`config.mk`:
```
export PLATFORM = ihp-sg13g2
export DESIGN_NAME = ad_serial_capture
export DESIGN_NICKNAME = d
export VERILOG_FILES = /design/src/rtl/ad_serial_capture.sv
export SDC_FILE = /design/constraint.sdc
export NUM_CORES = 1
export LEC_CHECK = 0
export BUFFER_PORTS_ARGS = -buffer_cell sg13g2_buf_2
export CAP_MARGIN = 0
export CELL_PAD_IN_SITES_DETAIL_PLACEMENT = 1
export CELL_PAD_IN_SITES_GLOBAL_PLACEMENT = 1
export CORE_MARGIN = 22
export CORE_UTILIZATION = 50
export CTS_CLUSTER_DIAMETER = 80
export DETAILED_ROUTE_END_ITERATION = 12
export GPL_ROUTABILITY_DRIVEN = 0
export PLACE_DENSITY_LB_ADDON = 0.1
export REMOVE_ABC_BUFFERS = 1
export SYNTH_ARGS = -nofsm -noshare
export SYNTH_HDL_FRONTEND = slang
export SYNTH_SLANG_ARGS = --single-unit
```
`constraint.sdc`:
```
create_clock -name clk -period 1.83 [get_ports clk]
set_input_delay 0.4575 -clock clk [delete_from_list [all_inputs] [get_ports clk]]
set_output_delay 0.4575 -clock clk [all_outputs]
set_load 0.005 [all_outputs]
```
`src/rtl/ad_serial_capture.sv`:
```
`timescale 1ns/1ps
`default_nettype none
// ============================================================================
// Module   : ad_serial_capture
// Brief    : Periodic 8-bit serial ADC capture with registered sample and strobe.
// Revision : 1.0 - initial release
// ============================================================================
module ad_serial_capture #(
    parameter int CLK_DIV       = 4,
    parameter int SAMPLE_PERIOD = 256
) (
    input  logic       clk,
    input  logic       reset,
    input  logic       enable,
    output logic       ad_cs_n,
    output logic       ad_sclk,
    input  logic       ad_dout,
    output logic [7:0] sample,
    output logic       sample_valid,
    output logic       busy,
    output logic       overrun
);

    localparam int c_ph_w = (2 * CLK_DIV > 1) ? $clog2(2 * CLK_DIV) : 1;
    localparam int c_tm_w = (SAMPLE_PERIOD > 1) ? $clog2(SAMPLE_PERIOD) : 1;
    localparam logic [c_ph_w-1:0] c_ph_last = c_ph_w'(2 * CLK_DIV - 1);
    localparam logic [c_ph_w-1:0] c_ph_half = c_ph_w'(CLK_DIV);
    localparam logic [c_tm_w-1:0] c_tm_last = c_tm_w'(SAMPLE_PERIOD - 1);

    typedef enum logic [1:0] {
        S_IDLE  = 2'd0,
        S_SETUP = 2'd1,
        S_SHIFT = 2'd2,
        S_DONE  = 2'd3
    } state_t;

    state_t            r_state;
    state_t            w_state_nx;
    logic [c_ph_w-1:0] r_ph;
    logic [c_ph_w-1:0] w_ph_nx;
    logic [2:0]        r_bit;
    logic [2:0]        w_bit_nx;
    logic [c_tm_w-1:0] r_timer;
    logic [7:0]        r_shift;
    logic [7:0]        r_sample;
    logic              r_cs_n;
    logic              r_sclk;
    logic              r_valid;
    logic              r_busy;
    logic              r_overrun;

    logic              w_start;
    logic              w_capture;
    logic              w_cs_n_nx;
    logic              w_sclk_nx;

    assign w_start = enable && (r_timer == '0);

    always_ff @(posedge clk or posedge reset) begin
        if (reset) begin
            r_state <= S_IDLE;
            r_ph    <= '0;
            r_bit   <= 3'd0;
        end else begin
            r_state <= w_state_nx;
            r_ph    <= w_ph_nx;
            r_bit   <= w_bit_nx;
        end
    end

    always_comb begin
        w_state_nx = r_state;
        w_ph_nx    = r_ph;
        w_bit_nx   = r_bit;
        case (r_state)
            S_IDLE: begin
                if (w_start) begin
                    w_state_nx = S_SETUP;
                    w_ph_nx    = '0;
                end
            end
            S_SETUP: begin
                if (r_ph == c_ph_last) begin
                    w_state_nx = S_SHIFT;
                    w_ph_nx    = '0;
                    w_bit_nx   = 3'd7;
                end else begin
                    w_ph_nx = r_ph + 1'b1;
                end
            end
            S_SHIFT: begin
                if (r_ph == c_ph_last) begin
                    w_ph_nx = '0;
                    if (r_bit == 3'd0) begin
                        w_state_nx = S_DONE;
                    end else begin
                        w_bit_nx = r_bit - 3'd1;
                    end
                end else begin
                    w_ph_nx = r_ph + 1'b1;
                end
            end
            S_DONE: begin
                w_state_nx = S_IDLE;
            end
            default: begin
                w_state_nx = S_IDLE;
            end
        endcase

        // Outputs are decoded from the next state so the pins come straight off flops
        w_cs_n_nx = !((w_state_nx == S_SETUP) || (w_state_nx == S_SHIFT));
        w_sclk_nx = (w_state_nx == S_SHIFT) && (w_ph_nx >= c_ph_half);
        w_capture = (w_state_nx == S_SHIFT) && (w_ph_nx == c_ph_half);
    end

    always_ff @(posedge clk or posedge reset) begin
        if (reset) begin
            r_timer <= '0;
        end else if (!enable) begin
            r_timer <= '0;
        end else if (r_timer == c_tm_last) begin
            r_timer <= '0;
        end else begin
            r_timer <= r_timer + 1'b1;
        end
    end

    always_ff @(posedge clk or posedge reset) begin
        if (reset) begin
            r_cs_n    <= 1'b1;
            r_sclk    <= 1'b0;
            r_valid   <= 1'b0;
            r_busy    <= 1'b0;
            r_overrun <= 1'b0;
            r_shift   <= 8'h00;
            r_sample  <= 8'h00;
        end else begin
            r_cs_n  <= w_cs_n_nx;
            r_sclk  <= w_sclk_nx;
            r_valid <= (w_state_nx == S_DONE);
            r_busy  <= (w_state_nx != S_IDLE);
            if (w_start && (r_state != S_IDLE)) begin
                r_overrun <= 1'b1;
            end
            if (w_capture) begin
                r_shift <= {r_shift[6:0], ad_dout};
            end
            if (w_state_nx == S_DONE) begin
                r_sample <= r_shift;
            end
        end
    end

    assign ad_cs_n      = r_cs_n;
    assign ad_sclk      = r_sclk;
    assign sample       = r_sample;
    assign sample_valid = r_valid;
    assign busy         = r_busy;
    assign overrun      = r_overrun;

endmodule
`default_nettype wire

```
# ---- Yosys cells after proc, flatten, opt, wreduce, memory -nomap -nowiden
# Cells that the tools add are included.
dict set report word_totals {
  wordCells 55
  in_bits 4
  reg_bits 37
  out_inout_bits 13
}
dict set report classes {
  mux 14
  magnitude_cmp 1
  addsub 3
  n_eq_ne 12
  n_reduce_logical 14
}
# cell count
set ops {}
lappend ops {{$mux W8} 2}
lappend ops {{$mux W3} 5}
lappend ops {{$pmux W3 S2} 2}
lappend ops {{$add A8 B1 Y8 const B} 1}
lappend ops {{$eq A2 B2 Y1 const B} 4}
lappend ops {{$eq A8 B8 Y1 const B} 1}
lappend ops {{$logic_not A8 Y1} 1}
lappend ops {{$mux W2} 4}
lappend ops {{$pmux W2 S4} 1}
lappend ops {{$eq A3 B3 Y1 const B} 2}
lappend ops {{$ne A2 B2 Y1 const B} 3}
lappend ops {{$reduce_bool A2 Y1} 3}
lappend ops {{$eq A2 B1 Y1 const B} 2}
lappend ops {{$logic_and A1 B1 Y1} 4}
lappend ops {{$reduce_and A4 Y1} 1}
lappend ops {{$add A3 B1 Y3 const B} 1}
lappend ops {{$ge A3 B3 Y1 const B} 1}
lappend ops {{$logic_not A3 Y1} 1}
lappend ops {{$sub A3 B1 Y3 const B} 1}
lappend ops {{$logic_not A2 Y1} 1}
lappend ops {{$reduce_or A2 Y1} 1}
lappend ops {{$logic_not A1 Y1} 1}
lappend ops {{$logic_or A1 B1 Y1} 1}

# ---- Longest topological paths before layout
# Gate-level depths: netlist of the first run.
dict set report logic_depth {
  word_depth 7
  depth_mapped 5
  ltp_nobuf 4
}

# ---- Worst setup path after synthesis of the first run
# No wires, ideal clock.
dict set report synth_timing {
  path_type {input to register}
  startpoint {input enable}
  endpoint {register r_state[0]}
  setup_time_ns 0.116
  arrival_ns 0.928
  setup_slack_ns 0.786
  path_stages 4
  required_time_ns 1.714
  n_path_buf 0
  cell_sequence {nor2b_1 -> and3_1 -> nor2b_1 -> or3_2}
}
dict set report synth_via {
  elab_chain_cells 3
}
# element line
set synth_rtl {}
lappend synth_rtl {{start: declaration} 14} ;# input logic enable,
lappend synth_rtl {{$logic_and A1 B1 Y1} 57} ;# assign w_start = enable && (r_timer == '0);
lappend synth_rtl {{$mux W2} 77} ;# if (w_start) begin
lappend synth_rtl {{$pmux W2 S4} 75} ;# case (r_state)
lappend synth_rtl {{net w_state_nx[0]} 38} ;# state_t w_state_nx;
lappend synth_rtl {{end signal: assignment} 65} ;# r_state <= w_state_nx;
lappend synth_rtl {{end: declaration} 37} ;# state_t r_state;
# The timed path passes the listed nets, and every way through them passes these cells.
# A chain may end at the register's enable or synchronous reset.

# ---- Worst setup path in the final report of the first run
dict set report layout_timing {
  startpoint {register r_ph[2]}
  endpoint {register r_sample[6] (netlist: sample[6])}
}
dict set report layout_via {
  elab_chain_cells 4
  elab_cells_between_ends 5
  cone_classes {2 x eq/ne; 3 x mux}
}
# element line
set layout_rtl {}
lappend layout_rtl {{start: declaration} 39} ;# logic [c_ph_w-1:0] r_ph;
lappend layout_rtl {{start signal: assignment} 66} ;# r_ph <= w_ph_nx;
lappend layout_rtl {{$eq A3 B3 Y1 (*)} {83, 92}}
lappend layout_rtl {{$mux W2 (on tied branches)} {92, 83}}
lappend layout_rtl {{$pmux W2 S4 (*)} 75}
lappend layout_rtl {{$eq A2 B2 Y1 (*)} 149} ;# if (w_state_nx == S_DONE) begin
lappend layout_rtl {{end signal: assignment} 150} ;# r_sample <= r_shift;
lappend layout_rtl {{end: declaration} 45} ;# logic [7:0] r_sample;
# Mark *: on every way between the ends. The rest lies on a longest branch, timed or not.

==> impl_metrics.ini, run 1 <==
[timing]
fin_crit_sh_pct = 74.96
slew_viol_final = 0
period_minus_slack_ns = 1.372
rsz0062_at_grt = false
tns_ns = 0
skew_ns = 0.004222
setup_viol = 0
hold_viol = 0
whs_ns = 0.2929
setup_ws_ns = 0.4583
drv_fanout = 0
slew_headroom_pct = 85.55
fmax_mhz = 729.0
tightest_slew_ns = 0.3623

[cts]
cts_made_buffers = 9
ctsRootBufferMaster = buf_4
clock_sinks = 37
cts_hold_buf = 0
cts_tree = built
cts_max_path_buffers = 2
htree_levels = 3
clk_latency_ns = 0.22
postCtsSetupRepairBufs = 0
clk_pin_slew_ns = 0.04
post_cts_resized = 0

[global_routing]
grt_pass1_wl_um = 7315
grt_max_degree = 9
antenna_found_initial = 0
grt.overflow.total = 0
track_usage_pct = 4.732
grt_pass1_vias = 1185

[routing]
dr_wl_metal3_um = 1932
num_vias = 1044
drt_wl_total_um = 4440
drt_iter0_drc = 18
first_pass_iters = 2
drc = 0
metal4WireLength_um = 24
wl_per_cell_um = 25.96
antenna_left = 0
wl_metal2_um = 2483
routed_via_density = 6.105

[finish]
syn_to_final_growth_pct = 9.902
regArea_sq_um = 1813
mostFrequentLayoutCells = dfrbpq_1 (37), mux2_1 (16), buf_2 (16), nor2_1 (11), buf_4 (10)
diodes = 0
drive_above_1_share_pct = 18.13
nFillCells = 356
multi_input_area_sq_um = 1056
final_common_cell = dfrbpq_1
instances_no_fill = 171
finish.utilization_pct = 56.19
nNetsFinal = 174
stdcell_area_sq_um = 3262

[critical_path]
required_ns = 1.93
cpPeakStageDelay_ns = 0.31
crit_fanout = 7
reg2reg_depth = 4
crit_path_end_kind = flop
cp-start-kind = flop
critPathArrivalTime_ns = 1.47
path_class = flop to flop
cp_slowest_cell = nand3_1
cp_cell_sequence = nand3_1, nor3_2, buf_1, mux2_1

[placement]
io_buffers = 16
hpwlAfterDp_um = 3375
place_area_sq_um = 3115
placed_cells = 159
pre_cts_ws_ns = 0.4615

[min_path]
holdPathStages = 1
hp-class = flop to flop

[floorplanning]
nWellTaps = 0
die_area_sq_um = 14650
die_x_um = 121.1
pin_count = 17
num_rows = 20
start_util_pct = 51.12
die_h_um = 121.1
core-area_sq_um = 5806

[power_and_ir_drop]
p_int_mw = 1.502
p_per_area_nw_per_um2 = 572.7
leakage_nw = 162.3
ir_worst_vdd_v = 0.003420
switching_share_pct = 19.60
switchingPower_uw = 366.2
pwr-share-comb_pct = 12.9
pwr-share-clk_pct = 19.6
seqPwrFrac_pct = 67.5
finalPower_mw = 1.868

[logic_synthesis]
yosysWarnings = 1
synthDistinctLibCells = 28
synth_top_area_cell = dfrbpq_1
netlist.area_leader.share_pct = 61.06
yosys-top-cells-area = dfrbpq_1 (61%), mux2_1 (9.8%), nor2_1 (2.7%)
seq_area_frac_synth_pct = 61.06
syn_area_sq_um = 2968
ys_ff_latch = 37
ys.flop_type = dfrbpq_1
syn_inst = 137
avgSynthCellArea_sq_um = 21.67

[job]
max_cap_viol_count = 0

[outcome]
status = complete, no violations
## layout make-up
cell class	count	share of cell area (%)
Inverter	4	0.6674
Clock buffer	9	4.004
Timing Repair Buffer	26	6.897
Clock inverter	3	0.5006
Multi-Input combinational cell	92	32.37
Sequential cell	37	55.56
## kinds of logic after synthesis
| kind of cell | synth area share [%] |
|---|---|
| compound gates | 3.850 |
| buf+inv | 3.362 |
| xor+xnor | 3.912 |
| simple gates | 18.03 |
| flops | 61.06 |
| mux | 9.780 |
## power groups by stage
stage	clock (mW)	combinational, mW	sequential [mW]
2_1_floorplan	0	0.155	1.28
3_3_place_gp	0	0.241	1.27
3_5_place_dp	0	0.245	1.28
4_1_cts	0.376	0.248	1.26
5_1_grt	0.405	0.272	1.27
6_report	0.366	0.242	1.26
## synth_stat cells (all sizes together), types with 4 or more instances
cell type	n
nor3	8
buf	4
nor2b	4
nor2	11
inv	4
nand2	5
dfrbpq	37
a21oi	7
xnor2	5
mux2	16
and2	8
nand2b	4
## path summary, 6_finish.rpt
kind | endpoint | from | slack, ns
max | sample[6]$_DFFE_PP0P_ | r_ph[2]$_DFF_PP0_ | 0.46
min | overrun$_DFFE_PP0P_ | overrun$_DFFE_PP0P_ | 0.29
max reg2reg | sample[6]$_DFFE_PP0P_ | r_ph[2]$_DFF_PP0_ | 0.46
max in group asynchronous | sample_valid$_DFF_PP0_ | reset | 0.94
min in group asynchronous | ad_cs_n$_DFF_PP1_ | reset | 0.61
min reg2reg | overrun$_DFFE_PP0P_ | overrun$_DFFE_PP0P_ | 0.29
## metal layers
metal	share of wire [%]	GRT usage, %
Metal2	56	12.65
Metal3	44	7.030
Metal4	0.54	0
Metal5	0	0
## registers in the layout, summed over array words and instances (netlist names)
register	flops
ad_cs_n	1
ad_sclk	1
busy	1
overrun	1
r_bit	3
r_ph	3
r_shift	8
r_state	2
r_timer	8
sample	8
sample_valid	1
## critical path, delay by kind of cell (launching register included)
kind,cells,cell delay [ns]
buf+inv,1,0.25
flops,1,0.26
simple gates,2,0.53
mux,1,0.21
Note: power is estimated with default switching activity, not from simulation.
==> inputs of run 2 (changes only) <==
--- a/config.mk
+++ b/config.mk
@@ -10,7 +10,7 @@
 export CELL_PAD_IN_SITES_DETAIL_PLACEMENT = 1
 export CELL_PAD_IN_SITES_GLOBAL_PLACEMENT = 1
 export CORE_MARGIN = 22
-export CORE_UTILIZATION = 50
+export CORE_UTILIZATION = 48
 export CTS_CLUSTER_DIAMETER = 80
 export DETAILED_ROUTE_END_ITERATION = 12
 export GPL_ROUTABILITY_DRIVEN = 0
==> constraint.sdc (replaced) <==
create_clock -name clk -period 1.3 [get_ports clk]
set_input_delay 0.325 -clock clk [delete_from_list [all_inputs] [get_ports clk]]
set_output_delay 0.325 -clock clk [all_outputs]
set_load 0.005 [all_outputs]
==> run 2 against run 1 <==
  * Clock skew down 0.0021 ns
  * Hold slack lost 0.00087 ns
  * Final area grew 0.72%
  * Clock power is 41% higher
  * Highest routed layer unchanged
==> impl_metrics.ini, run 2 (same netlist as run 1, synthesis figures left out) <==
[power_and_ir_drop]
pwr-share-clk_pct = 19.5
p_per_area_nw_per_um2 = 804.9
seqPwrFrac_pct = 67.6
leakage_nw = 165.1
switching_share_pct = 19.98
ir_worst_vdd_v = 0.004048
switchingPower_uw = 528.3
pwr-share-comb_pct = 12.9
p_int_mw = 2.116

[routing]
first_pass_iters = 4
routed_via_density = 6.253
drt_wl_total_um = 4474
num_vias = 1088
wl_per_cell_um = 25.71
drt_iter0_drc = 46
drc = 0
antenna_left = 0

[global_routing]
grt_pass1_wl_um = 7300
grt.overflow.total = 0
grt_pass1_vias = 1197
grt_max_degree = 9
antenna_found_initial = 0
track_usage_pct = 4.430

[finish]
diodes = 0
nNetsFinal = 177
drive_above_1_share_pct = 18.39
instances_no_fill = 174
finish.utilization_pct = 55.55
final_common_cell = dfrbpq_1
mostFrequentLayoutCells = dfrbpq_1 (37), buf_2 (17), mux2_1 (16), nor2_1 (11), buf_1 (11)
syn_to_final_growth_pct = 10.70

[floorplanning]
die_area_sq_um = 15040
nWellTaps = 0
num_rows = 20
core-area_sq_um = 5915
start_util_pct = 50.18
die_x_um = 122.6
pin_count = 17
die_h_um = 122.6

[critical_path]
cp-start-kind = flop
required_ns = 1.41
cpPeakStageDelay_ns = 0.20
critPathArrivalTime_ns = 1.21
cp_cell_sequence = nor3_1, nand2_1, nor3_2, buf_4, mux2_1
cp_slowest_cell = dfrbpq_1
path_class = flop to flop
crit_fanout = 8
crit_path_end_kind = flop

[timing]
drv_fanout = 0
fin_crit_sh_pct = 84.29
setup_viol = 0
rsz0062_at_grt = false
setup_ws_ns = 0.2042
fmax_mhz = 912.6
hold_viol = 0
slew_viol_final = 0
skew_ns = 0.002096
slew_headroom_pct = 91.35
tns_ns = 0
period_minus_slack_ns = 1.096
tightest_slew_ns = 0.2168

[cts]
cts_max_path_buffers = 2
post_cts_resized = 0
clock_sinks = 37
clk_pin_slew_ns = 0.04
cts_made_buffers = 9
postCtsSetupRepairBufs = 0
htree_levels = 3
cts_tree = built
ctsRootBufferMaster = buf_4
clk_latency_ns = 0.22
cts_hold_buf = 0

[outcome]
status = complete, no violations

[min_path]
hp-class = flop to flop

[placement]
io_buffers = 16
pre_cts_ws_ns = 0.1837
placed_cells = 162
hpwlAfterDp_um = 3316

[job]
max_cap_viol_count = 0
run 2: changes by cell type in the layout (fill, tap and decap cells not counted):
cell	delta
buf_1	+2
buf_2	+1
run 2: per-stage QoR:
stage                     total power [mW]  instance area [sq um]  hold slack, ns
after global placement               2.126                   3139          0.2783
after CTS                            2.668                   3286          0.2899
after detailed placement             2.149                   3139          0.2867
after global routing                 2.754                   3286          0.2772
final                                2.645                   3286          0.2920
after floorplan                      2.014                   2890          0.2728
run 2: worst paths after layout:
| path | start | depth (start not counted) | slack, ns | to |
|---|---|---|---|---|
| worst max register to register | r_state[0]$_DFF_PP0_ | 5 | 0.20 | sample[3]$_DFFE_PP0P_ |
| worst max-delay path | r_state[0]$_DFF_PP0_ | 5 | 0.20 | sample[3]$_DFFE_PP0P_ |
| min in group asynchronous | reset | 2 | 0.41 | busy$_DFF_PP0_ |
| worst min-delay path | overrun$_DFFE_PP0P_ | 1 | 0.29 | overrun$_DFFE_PP0P_ |
| max in group asynchronous | reset | 3 | 0.60 | sample[6]$_DFFE_PP0P_ |
| worst min register to register | overrun$_DFFE_PP0P_ | 1 | 0.29 | overrun$_DFFE_PP0P_ |
run 2: per-layer routing:
metal	vias up	track usage, %	routed length, um
Metal2	511	10.92	2368
Metal3	2	7.244	2100
Metal1	575	-	-
Metal5	-	0	0
Metal4	0	0	5
run 2: worst max-delay path, delay by kind of cell (launching register included):
kind          cells  cell delay [ns]
buf+inv           1             0.17
flops             1             0.20
mux               1             0.17
simple gates      3             0.44
run 2: power by group through the flow:
stage	registers [mW]	clock network, mW	logic, mW
after floorplan	1.80	0	0.218
after global placement	1.80	0	0.327
after detailed placement	1.81	0	0.339
after CTS	1.79	0.531	0.346
after global routing	1.80	0.576	0.377
final	1.79	0.515	0.341
run 2: layout make-up:
cell class              count  area, sq um
flip-flops and latches     37         1813
multi-input cells          92         1056
repair buffers             29        248.6
fillers                   376         2629
clock buffers               9        130.6
clock inverters             3        16.33
inverters                   4        21.77
==> inputs of run 3 (changes only) <==
==> constraint.sdc (replaced) <==
create_clock -name clk -period 1.1 [get_ports clk]
set_input_delay 0.275 -clock clk [delete_from_list [all_inputs] [get_ports clk]]
set_output_delay 0.275 -clock clk [all_outputs]
set_load 0.005 [all_outputs]
==> run 3 against run 2 <==
  * Total power rose by 19%
  * Global-route usage rose by 0.25 points
  * Clock skew rose by 0.0040 ns
  * Combinational power rose by 33%
  * Sequential power rose by 16%
  * Critical path type unchanged
  * Highest routed layer unchanged
==> impl_metrics.ini, run 3 (same netlist as run 1, synthesis figures left out) <==
[outcome]
status = complete, no violations

[critical_path]
cp_slowest_cell = dfrbpq_1
critPathArrivalTime_ns = 1.13
reg2reg_to = r_state[0]$_DFF_PP0_
critPathTopFamily = simple AND/OR/NAND/NOR gates
path_class = flop to flop
cp-start-kind = flop
crit_fanout = 5
cpPeakStageDelay_ns = 0.22
required_ns = 1.22
timing.critical_path.buf_inv = 0
crit_path_end_kind = flop
reg2reg_depth = 4
cp_cell_sequence = nor4_1, and3_1, nor2b_1, or3_2
r2r-start = r_timer[1]$_DFF_PP0_
r2r_setup_slack_ns = 0.08

[timing]
slew_viol_final = 0
drv_fanout = 0
period_minus_slack_ns = 1.017
tns_ns = 0
fmax_mhz = 983.5
rsz0062_at_grt = false
skew_ns = 0.006085
setup_ws_ns = 0.08321
fin_crit_sh_pct = 92.44
slew_headroom_pct = 91.44
hold_viol = 0
tightest_slew_ns = 0.2147
setup_viol = 0

[power_and_ir_drop]
p_per_area_nw_per_um2 = 940.2
pwr-share-comb_pct = 14.3
switching_share_pct = 20.11
seqPwrFrac_pct = 65.9
switchingPower_uw = 635.3
p_int_mw = 2.524
pwr-share-clk_pct = 19.8
leakage_nw = 165.1
ir_worst_vdd_v = 0.006411

[cts]
clk_latency_ns = 0.23
ctsRootBufferMaster = buf_4
cts_tree = built
clk_pin_slew_ns = 0.05
postCtsSetupRepairBufs = 0
clock_sinks = 37
htree_levels = 3
cts_made_buffers = 9
cts_hold_buf = 0
cts_max_path_buffers = 2

[finish]
diodes = 0
instances_no_fill = 178
nNetsFinal = 181
multi_input_area_sq_um = 1063
mostFrequentLayoutCells = dfrbpq_1 (37), buf_2 (20), mux2_1 (16), nor2_1 (11)
final_common_cell = dfrbpq_1
nFillCells = 359
drive_above_1_share_pct = 21.35
syn_to_final_growth_pct = 13.20
regArea_sq_um = 1813

[floorplanning]
start_util_pct = 50.18
die_area_sq_um = 15040
core-area_sq_um = 5915
nWellTaps = 0
die_h_um = 122.6
num_rows = 20
pin_count = 17
die_x_um = 122.6

[routing]
routed_via_density = 6.230
drt_wl_total_um = 4586
first_pass_iters = 4
drt_iter0_drc = 39
num_vias = 1109
antenna_left = 0
wl_per_cell_um = 25.76
drc = 0

[global_routing]
grt_pass1_vias = 1269
grt.overflow.total = 0
antenna_found_initial = 0
grt_pass1_wl_um = 7711
grt_max_degree = 9
track_usage_pct = 4.682

[placement]
pre_cts_ws_ns = 0.04235
placed_cells = 166
io_buffers = 16
hpwlAfterDp_um = 3501

[min_path]
hold_start = enable
holdPathStages = 2
worstHoldEndpoint = r_timer[0]$_DFF_PP0_
hp-class = input port to flop

[job]
max_cap_viol_count = 0
## run 3: cell types whose count changed in the layout (fill, tap and decap cells not counted), sizes merged
cell / change
buf: +4
## run 3: metrics by stage
step / util (%) / instance area, sq um / power (mW) / hold slack, ns
after floorplan: - / 2890 / 2.380 / 0.2728
after global placement: 54.20 / 3206 / 2.542 / 0.2720
after detailed placement: 54.20 / 3206 / 2.561 / 0.2908
after CTS: 56.69 / 3353 / 3.185 / 0.2162
after global routing: 56.81 / 3360 / 3.306 / 0.2127
final: 56.81 / 3360 / 3.159 / 0.2222
## run 3: what timing repair did
item | 4_1_cts | 5_1_grt
endpoints found under the setup margin | 0 | 8
endpoints found under the hold margin | 0 | 0
resized for setup | 0 | 1
## run 3: final cells by class
class	instances	area share (%)
Clock inverter	3	0.4860
Inverter	4	0.6479
Sequential cell	37	53.94
Clock buffer	9	3.888
Timing Repair Buffer	33	9.395
Multi-Input combinational cell	92	31.64
## run 3: worst max path at each step
stage                         start                      to  slack, ns  depth (start not counted)
2_1_floorplan                 reset       ad_cs_n$_DFF_PP1_      -0.03                          1
3_3_place_gp                 enable    r_state[0]$_DFF_PP0_       0.05                          5
3_5_place_dp                 enable    r_state[0]$_DFF_PP0_       0.04                          5
4_1_cts        r_bit[0]$_DFFE_PP0P_   sample[6]$_DFFE_PP0P_       0.06                          5
5_1_grt        r_state[0]$_DFF_PP0_  r_shift[1]$_DFFE_PP0P_       0.02                          5
6_report       r_timer[1]$_DFF_PP0_    r_state[0]$_DFF_PP0_       0.08                          4
## run 3: power groups by stage
stage / registers [mW] / clock network, mW / logic, mW
2_1_floorplan: 2.12 / 0 / 0.258
3_3_place_gp: 2.10 / 0 / 0.444
3_5_place_dp: 2.11 / 0 / 0.455
4_1_cts: 2.08 / 0.644 / 0.459
5_1_grt: 2.09 / 0.707 / 0.506
6_report: 2.08 / 0.625 / 0.452
## run 3: per-layer routing
| metal | routed length (um) | share of wire [%] | track usage (%) | vias up |
|---|---|---|---|---|
| Metal5 | 0 | 0 | 0 | - |
| Metal4 | 31 | 0.68 | 0 | 0 |
| Metal3 | 2149 | 47 | 7.915 | 14 |
| Metal2 | 2405 | 52 | 11.20 | 514 |
| Metal1 | - | - | - | 581 |
